--- src/rtl/adpll_ctrl_pkg.sv ---
// Shared types and defaults for the ADPLL lock controller.
package adpll_ctrl_pkg;

  // Controller states; the encoding is visible on state_o.
  typedef enum logic [2:0] {
    ST_IDLE   = 3'd0,
    ST_SETTLE = 3'd1,
    ST_COARSE = 3'd2,
    ST_FINE   = 3'd3,
    ST_LOCKED = 3'd4,
    ST_FAULT  = 3'd5
  } state_e;

  // Loop gain selection driven to the ADPLL.
  localparam logic GAIN_COARSE = 1'b0;
  localparam logic GAIN_FINE   = 1'b1;

  // Default tuning of the lock sequence.
  localparam int DEF_SETTLE_CYCLES = 64;
  localparam int DEF_COARSE_THRESH = 16;
  localparam int DEF_LOCK_THRESH   = 4;
  localparam int DEF_LOCK_COUNT    = 16;
  localparam int DEF_UNLOCK_THRESH = 16;
  localparam int DEF_UNLOCK_COUNT  = 4;
  localparam int DEF_TIMEOUT       = 4096;

  // The window counter serves both lock and unlock qualification, so it is
  // sized for the larger of the two targets.
  function automatic int max_int(input int a, input int b);
    return (a > b) ? a : b;
  endfunction

endpackage

--- src/rtl/error_magnitude.sv ---
// Saturating absolute value of the signed 8-bit phase error.
// -128 has no positive 8-bit twin, so it is clamped to 127.
module error_magnitude (
  input  logic [7:0] error_i,
  output logic [6:0] mag_o
);

  logic [7:0] abs_val;

  // Two's-complement negate negative errors, then clamp the lone -128 case.
  always_comb begin
    abs_val = error_i[7] ? (~error_i + 8'd1) : error_i;
    mag_o   = abs_val[7] ? 7'h7f : abs_val[6:0];
  end

endmodule

--- src/rtl/adpll_lock_controller.sv ---
// Lock sequencing FSM for an all-digital PLL: settle, coarse acquisition,
// fine acquisition, locked monitoring and timeout fault.
module adpll_lock_controller
  import adpll_ctrl_pkg::*;
#(
  parameter int SETTLE_CYCLES = DEF_SETTLE_CYCLES,
  parameter int COARSE_THRESH = DEF_COARSE_THRESH,
  parameter int LOCK_THRESH   = DEF_LOCK_THRESH,
  parameter int LOCK_COUNT    = DEF_LOCK_COUNT,
  parameter int UNLOCK_THRESH = DEF_UNLOCK_THRESH,
  parameter int UNLOCK_COUNT  = DEF_UNLOCK_COUNT,
  parameter int TIMEOUT       = DEF_TIMEOUT
) (
  input  logic       fpga_clk_i,
  input  logic       reset_n_i,
  input  logic       start_i,
  input  logic       stop_i,
  input  logic [7:0] error_i,
  input  logic       error_valid_i,
  output logic       adpll_enable_o,
  output logic       gain_sel_o,
  output logic       locked_o,
  output logic       lock_lost_o,
  output logic       fault_o,
  output logic [2:0] state_o
);

  localparam int SETTLE_W = $clog2(SETTLE_CYCLES + 1);
  localparam int WIN_MAX  = max_int(LOCK_COUNT, UNLOCK_COUNT);
  localparam int WIN_W    = $clog2(WIN_MAX + 1);
  localparam int TMO_W    = $clog2(TIMEOUT + 1);

  localparam logic [SETTLE_W-1:0] SETTLE_LAST = SETTLE_W'(SETTLE_CYCLES - 1);
  localparam logic [SETTLE_W-1:0] SETTLE_SAT  = SETTLE_W'(SETTLE_CYCLES);
  localparam logic [WIN_W-1:0]    WIN_SAT     = WIN_W'(WIN_MAX);
  localparam logic [WIN_W-1:0]    WIN_LOCK    = WIN_W'(LOCK_COUNT);
  localparam logic [WIN_W-1:0]    WIN_UNLOCK  = WIN_W'(UNLOCK_COUNT);
  localparam logic [TMO_W-1:0]    TMO_SAT     = TMO_W'(TIMEOUT);
  localparam logic [6:0]          COARSE_LIM  = 7'(COARSE_THRESH);
  localparam logic [6:0]          LOCK_LIM    = 7'(LOCK_THRESH);
  localparam logic [6:0]          UNLOCK_LIM  = 7'(UNLOCK_THRESH);

  state_e               state_q, state_d;
  logic [SETTLE_W-1:0]  settle_cnt_q, settle_cnt_d;
  logic [WIN_W-1:0]     win_cnt_q, win_cnt_d;
  logic [TMO_W-1:0]     tmo_cnt_q, tmo_cnt_d;
  logic                 adpll_enable_q, adpll_enable_d;
  logic                 gain_sel_q, gain_sel_d;
  logic                 locked_q, locked_d;
  logic                 lock_lost_q, lock_lost_d;
  logic                 fault_q, fault_d;

  logic [6:0]           mag;
  logic [SETTLE_W-1:0]  settle_inc;
  logic [WIN_W-1:0]     win_inc;
  logic [TMO_W-1:0]     tmo_inc;

  error_magnitude u_error_magnitude (
    .error_i (error_i),
    .mag_o   (mag)
  );

  // Saturating increments; transitions fire on reaching the target, so
  // saturation only guards against wrap if a count were ever left running.
  always_comb begin
    settle_inc = (settle_cnt_q == SETTLE_SAT) ? settle_cnt_q : settle_cnt_q + SETTLE_W'(1);
    win_inc    = (win_cnt_q == WIN_SAT)       ? win_cnt_q    : win_cnt_q + WIN_W'(1);
    tmo_inc    = (tmo_cnt_q == TMO_SAT)       ? tmo_cnt_q    : tmo_cnt_q + TMO_W'(1);
  end

  // Next-state, counter updates and registered-output precompute.
  always_comb begin
    state_d      = state_q;
    settle_cnt_d = settle_cnt_q;
    win_cnt_d    = win_cnt_q;
    tmo_cnt_d    = tmo_cnt_q;
    lock_lost_d  = 1'b0;

    if (stop_i) begin
      state_d = ST_IDLE;
    end else begin
      case (state_q)
        ST_IDLE: begin
          if (start_i) begin
            state_d      = ST_SETTLE;
            settle_cnt_d = '0;
            win_cnt_d    = '0;
            tmo_cnt_d    = '0;
          end
        end

        ST_SETTLE: begin
          if (settle_cnt_q == SETTLE_LAST) begin
            state_d = ST_COARSE;
          end else begin
            settle_cnt_d = settle_inc;
          end
        end

        ST_COARSE: begin
          if (error_valid_i) begin
            tmo_cnt_d = tmo_inc;
            if (tmo_inc == TMO_SAT) begin
              state_d = ST_FAULT;
            end else if (mag <= COARSE_LIM) begin
              if (win_inc == WIN_LOCK) begin
                state_d   = ST_FINE;
                win_cnt_d = '0;
              end else begin
                win_cnt_d = win_inc;
              end
            end else begin
              win_cnt_d = '0;
            end
          end
        end

        ST_FINE: begin
          if (error_valid_i) begin
            tmo_cnt_d = tmo_inc;
            if (tmo_inc == TMO_SAT) begin
              state_d = ST_FAULT;
            end else if (mag > COARSE_LIM) begin
              state_d   = ST_COARSE;
              win_cnt_d = '0;
            end else if (mag <= LOCK_LIM) begin
              if (win_inc == WIN_LOCK) begin
                state_d   = ST_LOCKED;
                win_cnt_d = '0;
                tmo_cnt_d = '0;
              end else begin
                win_cnt_d = win_inc;
              end
            end else begin
              win_cnt_d = '0;
            end
          end
        end

        ST_LOCKED: begin
          if (error_valid_i) begin
            if (mag > UNLOCK_LIM) begin
              if (win_inc == WIN_UNLOCK) begin
                state_d      = ST_COARSE;
                lock_lost_d  = 1'b1;
                settle_cnt_d = '0;
                win_cnt_d    = '0;
                tmo_cnt_d    = '0;
              end else begin
                win_cnt_d = win_inc;
              end
            end else begin
              win_cnt_d = '0;
            end
          end
        end

        ST_FAULT: begin
          state_d = ST_FAULT;
        end

        default: begin
          state_d = ST_IDLE;
        end
      endcase
    end

    // Outputs are decoded from the next state so they register alongside it.
    adpll_enable_d = (state_d == ST_SETTLE) || (state_d == ST_COARSE) ||
                     (state_d == ST_FINE)   || (state_d == ST_LOCKED);
    gain_sel_d     = ((state_d == ST_FINE) || (state_d == ST_LOCKED)) ? GAIN_FINE : GAIN_COARSE;
    locked_d       = (state_d == ST_LOCKED);
    fault_d        = (state_d == ST_FAULT);
  end

  // State, counters and outputs; reset clears everything with no pulse.
  always_ff @(posedge fpga_clk_i or negedge reset_n_i) begin
    if (!reset_n_i) begin
      state_q        <= ST_IDLE;
      settle_cnt_q   <= '0;
      win_cnt_q      <= '0;
      tmo_cnt_q      <= '0;
      adpll_enable_q <= 1'b0;
      gain_sel_q     <= 1'b0;
      locked_q       <= 1'b0;
      lock_lost_q    <= 1'b0;
      fault_q        <= 1'b0;
    end else begin
      state_q        <= state_d;
      settle_cnt_q   <= settle_cnt_d;
      win_cnt_q      <= win_cnt_d;
      tmo_cnt_q      <= tmo_cnt_d;
      adpll_enable_q <= adpll_enable_d;
      gain_sel_q     <= gain_sel_d;
      locked_q       <= locked_d;
      lock_lost_q    <= lock_lost_d;
      fault_q        <= fault_d;
    end
  end

  assign adpll_enable_o = adpll_enable_q;
  assign gain_sel_o     = gain_sel_q;
  assign locked_o       = locked_q;
  assign lock_lost_o    = lock_lost_q;
  assign fault_o        = fault_q;
  assign state_o        = state_q;

endmodule

--- config.mk ---
export PLATFORM = ihp-sg13g2
export DESIGN_NAME = adpll_lock_controller
export DESIGN_NICKNAME = d
export VERILOG_FILES = /design/src/rtl/adpll_ctrl_pkg.sv /design/src/rtl/error_magnitude.sv /design/src/rtl/adpll_lock_controller.sv
export SDC_FILE = /design/constraint.sdc
export NUM_CORES = 1
export LEC_CHECK = 0
export ABC_CLOCK_PERIOD_IN_PS = 1850
export BUFFER_PORTS_ARGS = -buffer_cell sg13g2_buf_2
export CAP_MARGIN = 20
export CORE_ASPECT_RATIO = 1.5
export CORE_UTILIZATION = 55
export CTS_CLUSTER_SIZE = 7
export DETAILED_ROUTE_END_ITERATION = 8
export GPL_ROUTABILITY_DRIVEN = 0
export PLACE_DENSITY_LB_ADDON = 0.2
export SYNTH_ARGS = -nofsm -noshare
export SYNTH_HDL_FRONTEND = slang
export SYNTH_SLANG_ARGS = --single-unit
--- constraint.sdc ---
create_clock -name fpga_clk_i -period 1.85 [get_ports fpga_clk_i]
set_input_delay 0.37 -clock fpga_clk_i [delete_from_list [all_inputs] [get_ports fpga_clk_i]]
set_output_delay 0.37 -clock fpga_clk_i [all_outputs]
set_load 0.02 [all_outputs]
# Word level (Yosys, flattened, before mapping)
# Cells that the tools add are included.
classes:
  n_addsub: 4
  reduce_logical: 10
  eq_ne: 27
  muxes: 57
  n_lt_le_gt_ge: 3
  bitwise: 2
op_table:
  columns: ["operator", "count"]
  rows:
  - ["13-bit two-way mux", 11]
  - ["5-bit two-way mux", 13]
  - ["13-bit case mux with 4 select lines", 1]
  - ["7-bit two-way mux", 7]
  - ["3-bit two-way mux", 15]
  - ["13-bit == test, second input constant", 2]
  - ["8-bit AND reduction", 3]
  - ["7-bit case mux with 3 select lines", 1]
  - ["2-bit != test, second input constant", 10]
  - ["5-bit case mux with 4 select lines", 1]
  - ["3-bit case mux with 6 select lines", 1]
  - ["13-bit by 1-bit adder with 13-bit output, second input constant", 1]
  - ["3-bit by 2-bit == test with 1-bit output, second input constant", 4]
  - ["3-bit == test, second input constant", 4]
  - ["5-bit == test, second input constant", 2]
  - ["8-bit by 1-bit adder with 8-bit output, second input constant", 1]
  - ["8-bit two-way mux", 1]
  - ["8-bit inverter", 1]
  - ["7-bit by 1-bit adder with 7-bit output, second input constant", 1]
  - ["7-bit by 6-bit == test with 1-bit output, second input constant", 1]
  - ["7-bit == test, second input constant", 1]
  - ["7-bit by 5-bit > comparator with 1-bit output, second input constant", 1]
  - ["7-bit by 3-bit <= comparator with 1-bit output, second input constant", 1]
  - ["7-bit by 5-bit <= comparator with 1-bit output, second input constant", 1]
  - ["other kinds (9)", 18]
word_totals:
  ff_bits: 33
  output_inout_bits: 8
  wordCells: 112
  inputBits: 13

# Longest topological paths before layout
# Gate-level depths: netlist of the first run.
depth:
  word_depth: 15
  depth_mapped: 9
  depth_no_buf: 7

# Cells and area by module
# From an unflattened synthesis of the first run, not the netlist that was laid out.
hier_totals:
  cells_unflattened: 286
  hier_area_um2: 3960.7
modules_own_cells:
  columns: ["module", "n_inst", "cells_each", "seq_area_each_um2", "area_each_um2"]
  rows:
  - ["adpll_lock_controller", 1, 253, 1616.6, 3648.6]
  - ["error_magnitude", 1, 33, 0.0, 312.1]

# Least setup slack after synthesis of the first run
# OpenSTA, ideal clock, no wires.
synth_path:
  path_type: "input to register"
  start: "in error_i[3]"
  end: "reg settle_cnt_q[5]"
  slack_ns: 0.258
  t_arrival_ns: 1.475
  setup_time_ns: 0.117
  t_required_ns: 1.733
  cell_stages: 8
  path_buffers: 1
  path_cell_list: "nor4_2 -> a221oi_1 -> buf_4 -> nand2_2 -> a221oi_1 -> nand3_1 -> nor3_1 -> a21o_1"
synth_between:
  elab_chain_cells: 7
synth_lines:
  columns: ["item", "line_no", "text"]
  rows:
  - ["start: declaration", "adpll_lock_controller.sv:18", "input logic [7:0] error_i,"]
  - ["8-bit inverter", "error_magnitude.sv:12", "abs_val = error_i[7] ? (~error_i + 8'd1) : error_i;"]
  - ["8-bit by 1-bit adder with 8-bit output", "error_magnitude.sv:12", null]
  - ["8-bit two-way mux (*)", "error_magnitude.sv:12", null]
  - ["7-bit two-way mux (*)", "error_magnitude.sv:13", "mag_o = abs_val[7] ? 7'h7f : abs_val[6:0];"]
  - ["7-bit by 5-bit > comparator with 1-bit output (*)", "adpll_lock_controller.sv:142", "if (mag > UNLOCK_LIM) begin"]
  - ["2-bit != test (no source line) (*)", null, null]
  - ["8-bit AND reduction (no source line) (*)", null, null]
  - ["end signal: assignment", "adpll_lock_controller.sv:190", "settle_cnt_q <= settle_cnt_d;"]
  - ["end: declaration", "adpll_lock_controller.sv:44", "logic [SETTLE_W-1:0] settle_cnt_q, settle_cnt_d;"]
# Every way passes the cells marked *; elsewhere a longest branch is shown, timed or not.
# A chain may end at the register's enable or synchronous reset.

# Worst setup path in the final report of the first run
layout_path:
  start: "reg tmo_cnt_q[0]"
  end: "reg win_cnt_q[1]"
layout_between:
  elab_chain_cells: 5
  word_cells_on_any_way: 7
  classes_between: "1 x add/sub; 4 x eq/ne; 1 x mux; 1 x reduce/logical"
layout_lines:
  columns: ["item", "line_no", "text"]
  rows:
  - ["start: declaration", "adpll_lock_controller.sv:46", "logic [TMO_W-1:0] tmo_cnt_q, tmo_cnt_d;"]
  - ["start signal: assignment", "adpll_lock_controller.sv:192", "tmo_cnt_q <= tmo_cnt_d;"]
  - ["13-bit by 1-bit adder with 13-bit output / 13-bit == test (equally long branches)", "adpll_lock_controller.sv:68", "tmo_inc = (tmo_cnt_q == TMO_SAT) ? tmo_cnt_q : tmo_cnt_q + TMO_W'(1);"]
  - ["13-bit two-way mux (*)", "adpll_lock_controller.sv:68", null]
  - ["13-bit == test (*)", "adpll_lock_controller.sv:103, adpll_lock_controller.sv:121", null]
  - ["2-bit != test (no source line)", null, null]
  - ["8-bit AND reduction (no source line) (*)", null, null]
  - ["end signal: assignment", "adpll_lock_controller.sv:191", "win_cnt_q <= win_cnt_d;"]
  - ["end: declaration", "adpll_lock_controller.sv:45", "logic [WIN_W-1:0] win_cnt_q, win_cnt_d;"]
# Marks and branches as above.

==> results of run 1 <==
[per-layer routing]
| layer | share of wire, % | track usage [%] | wire length (um) |
|---|---|---|---|
| Metal5 | 0.29 | 0 | 22 |
| Metal4 | 6.7 | 0 | 514 |
| Metal3 | 36 | 9.90 | 2780 |
| Metal2 | 57 | 23.1 | 4340 |
[Yosys cell counts]
cell type and instances:
a21o_1 9, inv_1 8, nand2_2 1, buf_1 4, nor2_1 24, o21ai_1 48, nand4_1 4, or3_1 1
dfrbpq_1 33, and3_1 3, and4_1 3, nand2b_1 10, buf_2 2, a21oi_1 16, nand3_1 10, mux2_1 3
nand2_1 35, nor4_1 12, inv_2 1, or2_2 1, or3_2 1, or2_1 4, or4_1 2, nand3b_1 4
a221oi_1 3, nor3_1 16, a22oi_1 4, nor2_2 1, and2_1 12, nor2b_1 5, buf_4 3, nor4_2 1
[cells in the final DEF, fill, tap and decap left out, drive strengths merged, types with 4 or more instances in the layout]
master,count
nand2,36
a21o,9
nand2b,10
buf,50
nor2,25
nand4,4
nor3,16
or2,5
nor2b,5
dfrbpq,33
nor4,13
nand3,10
o21ai,48
a21oi,16
nand3b,4
and2,12
a22oi,4
inv,16
[area by class of cell]
type                    instances  area, um^2
fillers                       400        2630
multi-input cells             233        2200
flip-flops and latches         33        1620
clock buffers                   9         131
repair buffers                 41         337
clock inverters                 7        38.1
inverters                       9        50.8
[power breakdown]
group          total [mW]  switching (mW)  internal [mW]
registers           0.981         0.00605          0.975
clock network       0.383           0.193          0.190
logic               0.101          0.0650         0.0360
[through the flow]
step	power, mW	worst slack [ns]	instance area [um^2]
2_1_floorplan	1.05	0.258	3960
3_3_place_gp	1.09	0.165	4200
3_5_place_dp	1.09	0.112	4200
4_1_cts	1.47	0.278	4370
5_1_grt	1.51	0.106	4370
6_report	1.46	0.275	4370
[cells by family (layout without fill, tap and decap cells)]
family                 after synthesis  in the layout  share of synthesized area (%)
and+or+nand+nor                    150            150                           34.4
AOI/OAI and AO/OA                   80             80                           19.8
DFF                                 33             33                           40.9
buffers and inverters               18             66                           3.58
muxes                                3              3                           1.38
[state kept, by name (all words and copies together) (netlist names)]
signal and count:
gain_sel_o 1, state_o 3, locked_o 1, settle_cnt_q 7
adpll_enable_o 1, fault_o 1, lock_lost_o 1, tmo_cnt_q 13
win_cnt_q 5
[critical path: cells and delay by family (launching register included)]
kind            cells  cell delay (ns)
simple gates        3             0.44
flops               1             0.25
buf+inv             1             0.16
compound gates      3             0.59
[path summary, 6_finish.rpt]
check,end,slack [ns],cells past startpoint
max reg2reg,win_cnt_q[1]$_DFFE_PN0P_,0.27,7
max in group asynchronous,tmo_cnt_q[3]$_DFFE_PN0P_,1.02,3
min in group asynchronous,win_cnt_q[3]$_DFFE_PN0P_,0.39,1
max,win_cnt_q[1]$_DFFE_PN0P_,0.27,7
min reg2reg,settle_cnt_q[6]$_DFFE_PN0P_,0.28,1
min,settle_cnt_q[6]$_DFFE_PN0P_,0.28,1
==> impl_metrics.py, run 1 <==
metrics = {
    "drt": {
        "routed_via_density": 6.79,
        "drt_iter0_drc": 191,
        "vias": 2254,
        "routed_wl_mm": 7.65,
        "detail-route-antenna-nets": 0,
        "routedWlPerCell_um": 23.0,
        "drtPass1Iterations": 4,
        "drcViolationCount": 0,
    },
    "sta": {
        "fanout_violations": 0,
        "max_freq_mhz": 635,
        "timing_hold_violations_final": 0,
        "whs_ns": 0.285,
        "relSlewSlack_pct": 84.8,
        "period_share_pct": 85.1,
        "slew_viol_final": 0,
        "setup_viol": 0,
        "rsz0062_at_grt": "false",
        "fin_tns_setup_ns": 0,
        "fin_crit_ns": 1.58,
        "skew_ns": 0.00739,
        "tightest_slew_ns": 0.381,
    },
    "global_routing": {
        "grt_pass1_vias": 2155,
        "grt_use_total_pct": 7.84,
        "grt_pass1_wl_mm": 12.7,
        "grt_max_degree": 9,
        "antenna_found_initial": 0,
        "grt_overflow": 0,
    },
    "setup_path": {
        "cp_common_cell": "o21ai_1",
        "crit_fanout": 8,
        "worstPathCellList": "and4_1 -> and2_1 -> a22oi_1 -> o21ai_1 -> buf_1 -> o21ai_1 -> nand2b_1",
        "cp.arrival_ns": 1.68,
        "cp-start-kind": "flip-flop",
        "slowest_stage": "o21ai_1",
        "reg2reg_from": "tmo_cnt_q[0]$_DFFE_PN0P_",
        "crit_path_end_kind": "flip-flop",
        "startpoint": "tmo_cnt_q[0]$_DFFE_PN0P_",
        "cp.required_ns": 1.95,
        "max_stage_delay_ns": 0.36,
        "path_class": "flip-flop to flip-flop",
    },
    "synthesis": {
        "syn-num-nets": 297,
        "ys_seq_elements": 33,
        "synth_top_area_share_pct": 40.9,
        "netlist_instances": 284,
        "avgSynthCellArea_um2": 13.9,
        "synth.distinct_cells": 32,
        "synth_warnings": 1,
        "syn_area_mm2": 0.00396,
        "synth_top_area_cell": "dfrbpq_1",
        "ys_top_cells_by_area": "dfrbpq_1 (41%), o21ai_1 (11%), nand2_1 (6.4%)",
        "ys_seq_area_share_pct": 40.9,
    },
    "pwr": {
        "p_leak_nw": 179,
        "ir_drop_mv": 2.11,
        "pwr_density_cell_mw_per_mm2": 335,
    },
    "worst_hold_path": {
        "hold_path.class": "flip-flop to flip-flop",
        "worstHoldStart": "settle_cnt_q[6]$_DFFE_PN0P_",
    },
    "placement": {
        "hpwl_mm": 5.85,
        "placedCellCount": 316,
        "io_buffers": 20,
    },
    "clocking": {
        "clk_latency_ns": 0.22,
        "cts_tree": "built",
        "cts-root-buf": "buf_4",
        "cts_buffers": 9,
        "cts_buffer_depth": 2,
        "cts-hold-fix-buffers": 0,
        "cts_sinks": 33,
        "clk_pin_slew_ns": 0.04,
        "postCtsSetupBuffers": 0,
        "cts_htree_levels": 3,
        "cts-resized-gates": 0,
    },
    "finish": {
        "layout-drive-gt1-share_pct": 11.1,
        "final_cells": 332,
        "nNetsFinal": 340,
        "fin_util_pct": 62.4,
        "areaGrowthSynthToFinish_pct": 10.5,
        "antenna_cells": 0,
    },
    "floorplanning": {
        "fp.dieH_um": 139,
        "core_mm2": 0.00701,
        "tap_cells": 0,
        "fp-row-count": 27,
        "die_w_um": 104,
        "start_util_pct": 56.5,
        "die-area_mm2": 0.0145,
        "pin_count": 21,
    },
    "outcome": {
        "run_status": "completed",
    },
    "run": {
        "cap_violations": 0,
    },
}
Power figures use the tool's default switching activity.
==> run 2, diff against run 1 <==
--- a/config.mk
+++ b/config.mk
@@ -16,4 +16,5 @@
 export PLACE_DENSITY_LB_ADDON = 0.2
 export SYNTH_ARGS = -nofsm -noshare
 export SYNTH_HDL_FRONTEND = slang
+export SYNTH_HIERARCHICAL = 1
 export SYNTH_SLANG_ARGS = --single-unit
==> run 2 against run 1 <==
Clock power decreased by 4%; flip-flop and latch count did not move; cell area is 12% higher; total power increased by 2.8%; synthesized cell count increased by 0.70%; cell count rose by 14%; die area hardly changed; area after synthesis about the same; fmax is 12% lower; worst hold slack gained 0.011 ns; sequential share of layout area is 4.0 points lower; via count is 0.53% lower; largest cell class unchanged.
==> impl_metrics.py, run 2 <==
metrics = {
    "global_routing": {
        "grt_pass1_vias": 2087,
        "grt_use_total_pct": 7.49,
        "grt_pass1_wl_mm": 12.1,
        "antenna_found_initial": 0,
        "grt_overflow": 0,
        "grt_max_degree": 9,
    },
    "sta": {
        "fanout_violations": 0,
        "period_share_pct": 97.2,
        "max_freq_mhz": 556,
        "setup_viol": 0,
        "skew_ns": 0.00482,
        "relSlewSlack_pct": 88.5,
        "timing_hold_violations_final": 0,
        "rsz0062_at_grt": "true",
        "tightest_slew_ns": 0.289,
        "fin_tns_setup_ns": 0,
        "slew_viol_final": 0,
        "whs_ns": 0.296,
        "fin_crit_ns": 1.80,
    },
    "floorplanning": {
        "start_util_pct": 56.5,
        "die_w_um": 104,
        "fp-row-count": 27,
        "pin_count": 21,
        "core_mm2": 0.00701,
        "tap_cells": 0,
        "die-area_mm2": 0.0145,
        "fp.dieH_um": 139,
    },
    "setup_path": {
        "path_class": "primary input to flip-flop",
        "cp-start-kind": "primary input",
        "crit_path_end_kind": "flip-flop",
        "cp.required_ns": 1.95,
        "cp.arrival_ns": 1.90,
        "crit_fanout": 6,
        "rrSetupSlack_ns": 0.28,
    },
    "synthesis": {
        "synth_comb_area_leader": "simple AND/OR/NAND/NOR gates",
        "ys_seq_area_share_pct": 40.8,
        "yosys.area_share.simple_pct": 32.4,
        "synth_top_area_cell": "dfrbpq_1",
        "syn_area_mm2": 0.00396,
        "yosysMostFrequentCell": "o21ai_1",
        "avgSynthCellArea_um2": 13.8,
        "synth_compound_area_share_pct": 20.9,
        "synth_xor_area_share_pct": 0.733,
        "yosys-top-cells-count": "o21ai_1 (50), nand2_1 (34), dfrbpq_1 (33)",
        "synth.area.mux_share_pct": 0.916,
        "ys_top_cells_by_area": "dfrbpq_1 (41%), o21ai_1 (11%), nand2_1 (6.2%)",
        "synth_warnings": 4,
        "ys_seq_elements": 33,
        "syn-num-nets": 299,
        "synthFlopType": "dfrbpq_1",
        "synth.distinct_cells": 34,
        "synth_top_area_share_pct": 40.8,
        "netlist_instances": 286,
    },
    "run": {
        "cap_violations": 0,
    },
    "clocking": {
        "clk_latency_ns": 0.22,
        "cts_tree": "built",
        "cts-hold-fix-buffers": 0,
        "cts_sinks": 33,
        "cts-root-buf": "buf_4",
        "cts_buffers": 9,
        "cts_buffer_depth": 2,
        "clk_pin_slew_ns": 0.04,
        "cts_htree_levels": 3,
    },
    "finish": {
        "final_cell_mix": "buf_1 (56), o21ai_1 (50), dfrbpq_1 (33)",
        "nNetsFinal": 387,
        "layout_commonest_cell": "buf_1",
        "multi_input_area_mm2": 0.00222,
        "regArea_mm2": 0.00162,
        "fin_util_pct": 69.9,
        "final_area_mm2": 0.00490,
        "areaGrowthSynthToFinish_pct": 23.7,
        "largest_reg_flops": 13,
        "num-fill-cells": 354,
        "regMostFlops": "tmo_cnt_q",
        "antenna_cells": 0,
        "top_regs": "tmo_cnt_q: 13 flops, settle_cnt_q: 7 flops, win_cnt_q: 5 flops",
        "layout-drive-gt1-share_pct": 14.8,
    },
    "drt": {
        "drcViolationCount": 0,
        "routedWlPerCell_um": 19.9,
        "drt_iter0_drc": 230,
        "routed_wl_mm": 7.54,
        "routed_via_density": 5.92,
        "vias": 2242,
        "drtPass1Iterations": 4,
        "detail-route-antenna-nets": 0,
    },
    "pwr": {
        "pwr_density_cell_mw_per_mm2": 307,
        "p_leak_nw": 157,
        "p_total_mw": 1.51,
        "ir_drop_mv": 1.97,
    },
    "outcome": {
        "run_status": "completed",
    },
    "worst_hold_path": {
        "hold_path.class": "flip-flop to flip-flop",
    },
    "placement": {
        "hpwl_mm": 5.71,
        "place_area_mm2": 0.00456,
        "io_buffers": 20,
    },
}
==> run 2: changes by cell type in the layout (fill, tap and decap cells not counted), sizes merged, moves of 2 or more <==
cell / change
a221oi: +4
inv: +10
nor2b: +5
a21oi: -2
and2: +2
nor3: -3
nand3: -3
buf: +43
nor4: -3
o21ai: +2
or2: -3
nand4: -3
==> run 2: per-stage QoR <==
step	instances	worst slack (ns)
finish	379	0.0515
global placement	358	-0.118
global route	379	-0.0426
CTS	374	0.0622
detailed placement	358	-0.178
floorplan	286	-0.0549
==> run 2: layer usage <==
layer | routed length, um | share of wire, % | GRT usage [%] | vias to the layer above
Metal5 | 0 | 0 | 0 | -
Metal1 | - | - | - | 1216
Metal2 | 4790 | 64 | 22.9 | 978
Metal3 | 2490 | 33 | 8.76 | 48
Metal4 | 254 | 3.4 | 0.0662 | 0
==> run 2: power by group <==
| group | internal, mW | switching, mW |
|---|---|---|
| logic | 0.0711 | 0.0812 |
| registers | 0.978 | 0.00959 |
| clock network | 0.189 | 0.176 |
==> run 2: what timing repair did <==
action                                 4_1_cts  5_1_grt
gates resized for setup                      0       20
setup buffers                                0        5
endpoints found under the hold margin        0        0
setup endpoints to repair                    0       20
==> run 2: path summary, 6_finish.rpt <==
path                                                   from                           to  depth (start not counted)
max in group asynchronous                         reset_n_i     win_cnt_q[0]$_DFFE_PN0P_                          2
min in group asynchronous                         reset_n_i  settle_cnt_q[4]$_DFFE_PN0P_                          1
worst min-delay path            settle_cnt_q[6]$_DFFE_PN0P_  settle_cnt_q[6]$_DFFE_PN0P_                          2
worst max register to register     tmo_cnt_q[2]$_DFFE_PN0P_     win_cnt_q[3]$_DFFE_PN0P_                          8
worst max-delay path                             error_i[1]  settle_cnt_q[3]$_DFFE_PN0P_                         12
worst min register to register  settle_cnt_q[6]$_DFFE_PN0P_  settle_cnt_q[6]$_DFFE_PN0P_                          2
==> run 2: critical path, cell delays in order <==
cell      delay (ns)
buf_16          0.06
nor4_2          0.18
nand2_2         0.10
a221oi_1        0.16
or4_1           0.13
a21o_1          0.12
nand2_2         0.07
a221oi_1        0.26
nand2_2         0.10
or2_2           0.18
buf_1           0.09
o21ai_1         0.07
==> run 2: logic make-up after synthesis <==
| logic type | Yosys count |
|---|---|
| and+or+nand+nor | 140 |
| AOI/OAI and AO/OA | 83 |
| DFF | 33 |
| buffers and inverters | 26 |
| xor gates and xnor gates | 2 |
| muxes | 2 |
==> run 2: area by class of cell <==
| cell class | count | area share, % |
|---|---|---|
| timing repair buffer | 84 | 16.1 |
| clock buffer | 9 | 2.67 |
| sequential | 33 | 33.0 |
| multi-input combinational | 227 | 45.3 |
| clock inverter | 7 | 0.778 |
| inverter | 19 | 2.15 |
==> run 3, diff against run 2 <==
==> constraint.sdc (replaced) <==
create_clock -name fpga_clk_i -period 1.85 [get_ports fpga_clk_i]
set_input_delay 0.185 -clock fpga_clk_i [delete_from_list [all_inputs] [get_ports fpga_clk_i]]
set_output_delay 0.185 -clock fpga_clk_i [all_outputs]
set_load 0.02 [all_outputs]
==> run 3 against run 2 <==
Sequential share of layout area grew 2.8 points; critical path depth rose by 1; via count down 2.0%.
==> impl_metrics.py, run 3 (synthesis gave the netlist of run 2 again) <==
metrics = {
    "clocking": {
        "cts-root-buf": "buf_4",
        "cts-hold-fix-buffers": 0,
        "cts_buffer_depth": 2,
        "cts_htree_levels": 3,
        "clk_latency_ns": 0.22,
        "clk_pin_slew_ns": 0.04,
        "cts_tree": "built",
        "cts_sinks": 33,
        "cts_buffers": 9,
    },
    "setup_path": {
        "slowest_stage": "nor3_1",
        "worstPathCellList": "buf_2 -> nor3_1 -> nand2_2 -> a221oi_1 -> or4_1 -> a21o_1 -> nand2_1 -> a221oi_1 -> buf_2 -> buf_2 -> o21ai_1 -> nand2_1 -> o21ai_1",
        "cp.required_ns": 1.95,
        "path_class": "primary input to flip-flop",
        "crit_fanout": 8,
        "rrSetupSlack_ns": 0.30,
        "crit_path_end_kind": "flip-flop",
        "reg2reg_from": "tmo_cnt_q[2]$_DFFE_PN0P_",
        "cp-start-kind": "primary input",
        "crit_end": "tmo_cnt_q[11]$_DFFE_PN0P_",
        "cp.arrival_ns": 1.79,
        "crit-reg2reg-capture": "gain_sel_o$_DFF_PN0_",
        "startpoint": "error_i[6]",
        "r2r_cells": 8,
        "max_stage_delay_ns": 0.21,
        "cp_common_cell": "buf_2",
    },
    "drt": {
        "drt_iter0_drc": 157,
        "routedWlPerCell_um": 20.8,
        "drtPass1Iterations": 4,
        "routed_wl_mm": 7.28,
        "vias": 2198,
        "routed_via_density": 6.28,
        "drcViolationCount": 0,
        "detail-route-antenna-nets": 0,
    },
    "global_routing": {
        "top_usage_layer": "Metal2",
        "grt_overflow": 0,
        "grt_pass1_wl_mm": 12.1,
        "grt_use_metal3_pct": 9.19,
        "grt_pass1_vias": 2049,
        "use_metal4_pct": 0,
        "grt_use_total_pct": 7.48,
        "grt_max_degree": 9,
        "antenna_found_initial": 0,
        "metal2_usage_pct": 22.3,
    },
    "run": {
        "cap_violations": 0,
    },
    "placement": {
        "hpwl_mm": 5.67,
        "place_worst_setup_slack_ns": -0.0948,
        "placedCellCount": 333,
        "io_buffers": 20,
    },
    "floorplanning": {
        "start_util_pct": 56.5,
        "fp-row-count": 27,
        "tap_cells": 0,
        "fp.dieH_um": 139,
        "die-area_mm2": 0.0145,
        "pin_count": 21,
        "core_mm2": 0.00701,
        "die_w_um": 104,
    },
    "sta": {
        "setup_viol": 0,
        "slew_viol_final": 0,
        "skew_ns": 0.00553,
        "fanout_violations": 0,
        "final.setup.worst_slack_ns": 0.159,
        "period_share_pct": 91.4,
        "max_freq_mhz": 592,
        "relSlewSlack_pct": 90.7,
        "fin_crit_ns": 1.69,
        "rsz0062_at_grt": "false",
        "timing_hold_violations_final": 0,
        "fin_tns_setup_ns": 0,
        "tightest_slew_ns": 0.234,
    },
    "pwr": {
        "power.switching_mw": 0.265,
        "combinationalPowerShare_pct": 8.5,
        "seqPwrFrac_pct": 66.6,
        "p_total_mw": 1.48,
        "pwr-share-clk_pct": 24.9,
        "swShare_pct": 17.9,
        "p_leak_nw": 171,
        "pwr_density_cell_mw_per_mm2": 328,
        "ir_drop_mv": 3.01,
        "p_int_mw": 1.22,
    },
    "finish": {
        "final_cells": 350,
        "num-fill-cells": 388,
        "final_cell_mix": "o21ai_1 (50), nand2_1 (34), dfrbpq_1 (33)",
        "top_regs": "tmo_cnt_q: 13 flops, settle_cnt_q: 7 flops, win_cnt_q: 5 flops",
        "nNetsFinal": 358,
        "layout-drive-gt1-share_pct": 11.4,
        "layout_commonest_cell": "o21ai_1",
        "antenna_cells": 0,
        "largest_reg_flops": 13,
        "regMostFlops": "tmo_cnt_q",
        "areaGrowthSynthToFinish_pct": 14.0,
        "fin_util_pct": 64.4,
    },
    "outcome": {
        "run_status": "completed",
    },
    "worst_hold_path": {
        "hold_path.class": "primary input to flip-flop",
    },
}
run 3: cell types whose count changed in the layout (fill, tap and decap cells not counted), moves of 3 or more:
cell     previous run  this run
buf_8               6         0
buf_2              20        23
buf_1              56        32
nand2_1            27        34
nand2_2             8         1
run 3: worst min-delay path by stage:
stage	startpoint	to	slack (ns)	depth (start not counted)
6_report	stop_i	lock_lost_o$_DFF_PN0_	0.15	2
5_1_grt	stop_i	lock_lost_o$_DFF_PN0_	0.13	2
4_1_cts	stop_i	lock_lost_o$_DFF_PN0_	0.14	2
3_5_place_dp	settle_cnt_q[6]$_DFFE_PN0P_	settle_cnt_q[6]$_DFFE_PN0P_	0.29	2
3_3_place_gp	settle_cnt_q[6]$_DFFE_PN0P_	settle_cnt_q[6]$_DFFE_PN0P_	0.28	2
2_1_floorplan	settle_cnt_q[6]$_DFFE_PN0P_	settle_cnt_q[6]$_DFFE_PN0P_	0.26	2
run 3: routing by layer:
layer	wire, um	vias to the layer above	share of wire, %
Metal5	4	-	0.055
Metal1	-	1159	-
Metal3	2530	62	35
Metal4	391	2	5.4
Metal2	4360	975	60
run 3: power groups by stage:
| stage | registers, mW | clock network (mW) | logic [mW] |
|---|---|---|---|
| final | 0.987 | 0.369 | 0.126 |
| after global placement | 0.998 | 0 | 0.122 |
| after detailed placement | 0.998 | 0 | 0.125 |
| after CTS | 0.987 | 0.377 | 0.125 |
| after floorplan | 1.00 | 0 | 0.0683 |
| after global routing | 0.987 | 0.412 | 0.141 |
run 3: critical path, delay by kind of cell:
family | cells | cell delay, ns
buf+inv | 3 | 0.36
compound gates | 5 | 0.61
simple gates | 5 | 0.63
run 3: per-stage QoR:
step / cell area (um^2) / hold slack (ns)
after detailed placement: 4330 / 0.288
after floorplan: 3960 / 0.264
final: 4510 / 0.146
after global routing: 4510 / 0.130
after global placement: 4330 / 0.285
after CTS: 4500 / 0.135
run 3: cell type report:
class	count	area, um^2	share of cell area (%)
Clock inverter	7	38.1	0.844
Inverter	19	103	2.29
Clock buffer	9	131	2.89
Sequential cell	33	1620	35.8
Multi-Input combinational cell	227	2180	48.4
Timing Repair Buffer	55	441	9.77
run 3: what timing repair did:
item,4_1_cts,5_1_grt
gates resized for setup,0,1
setup endpoints to repair,0,5
setup buffers,0,1
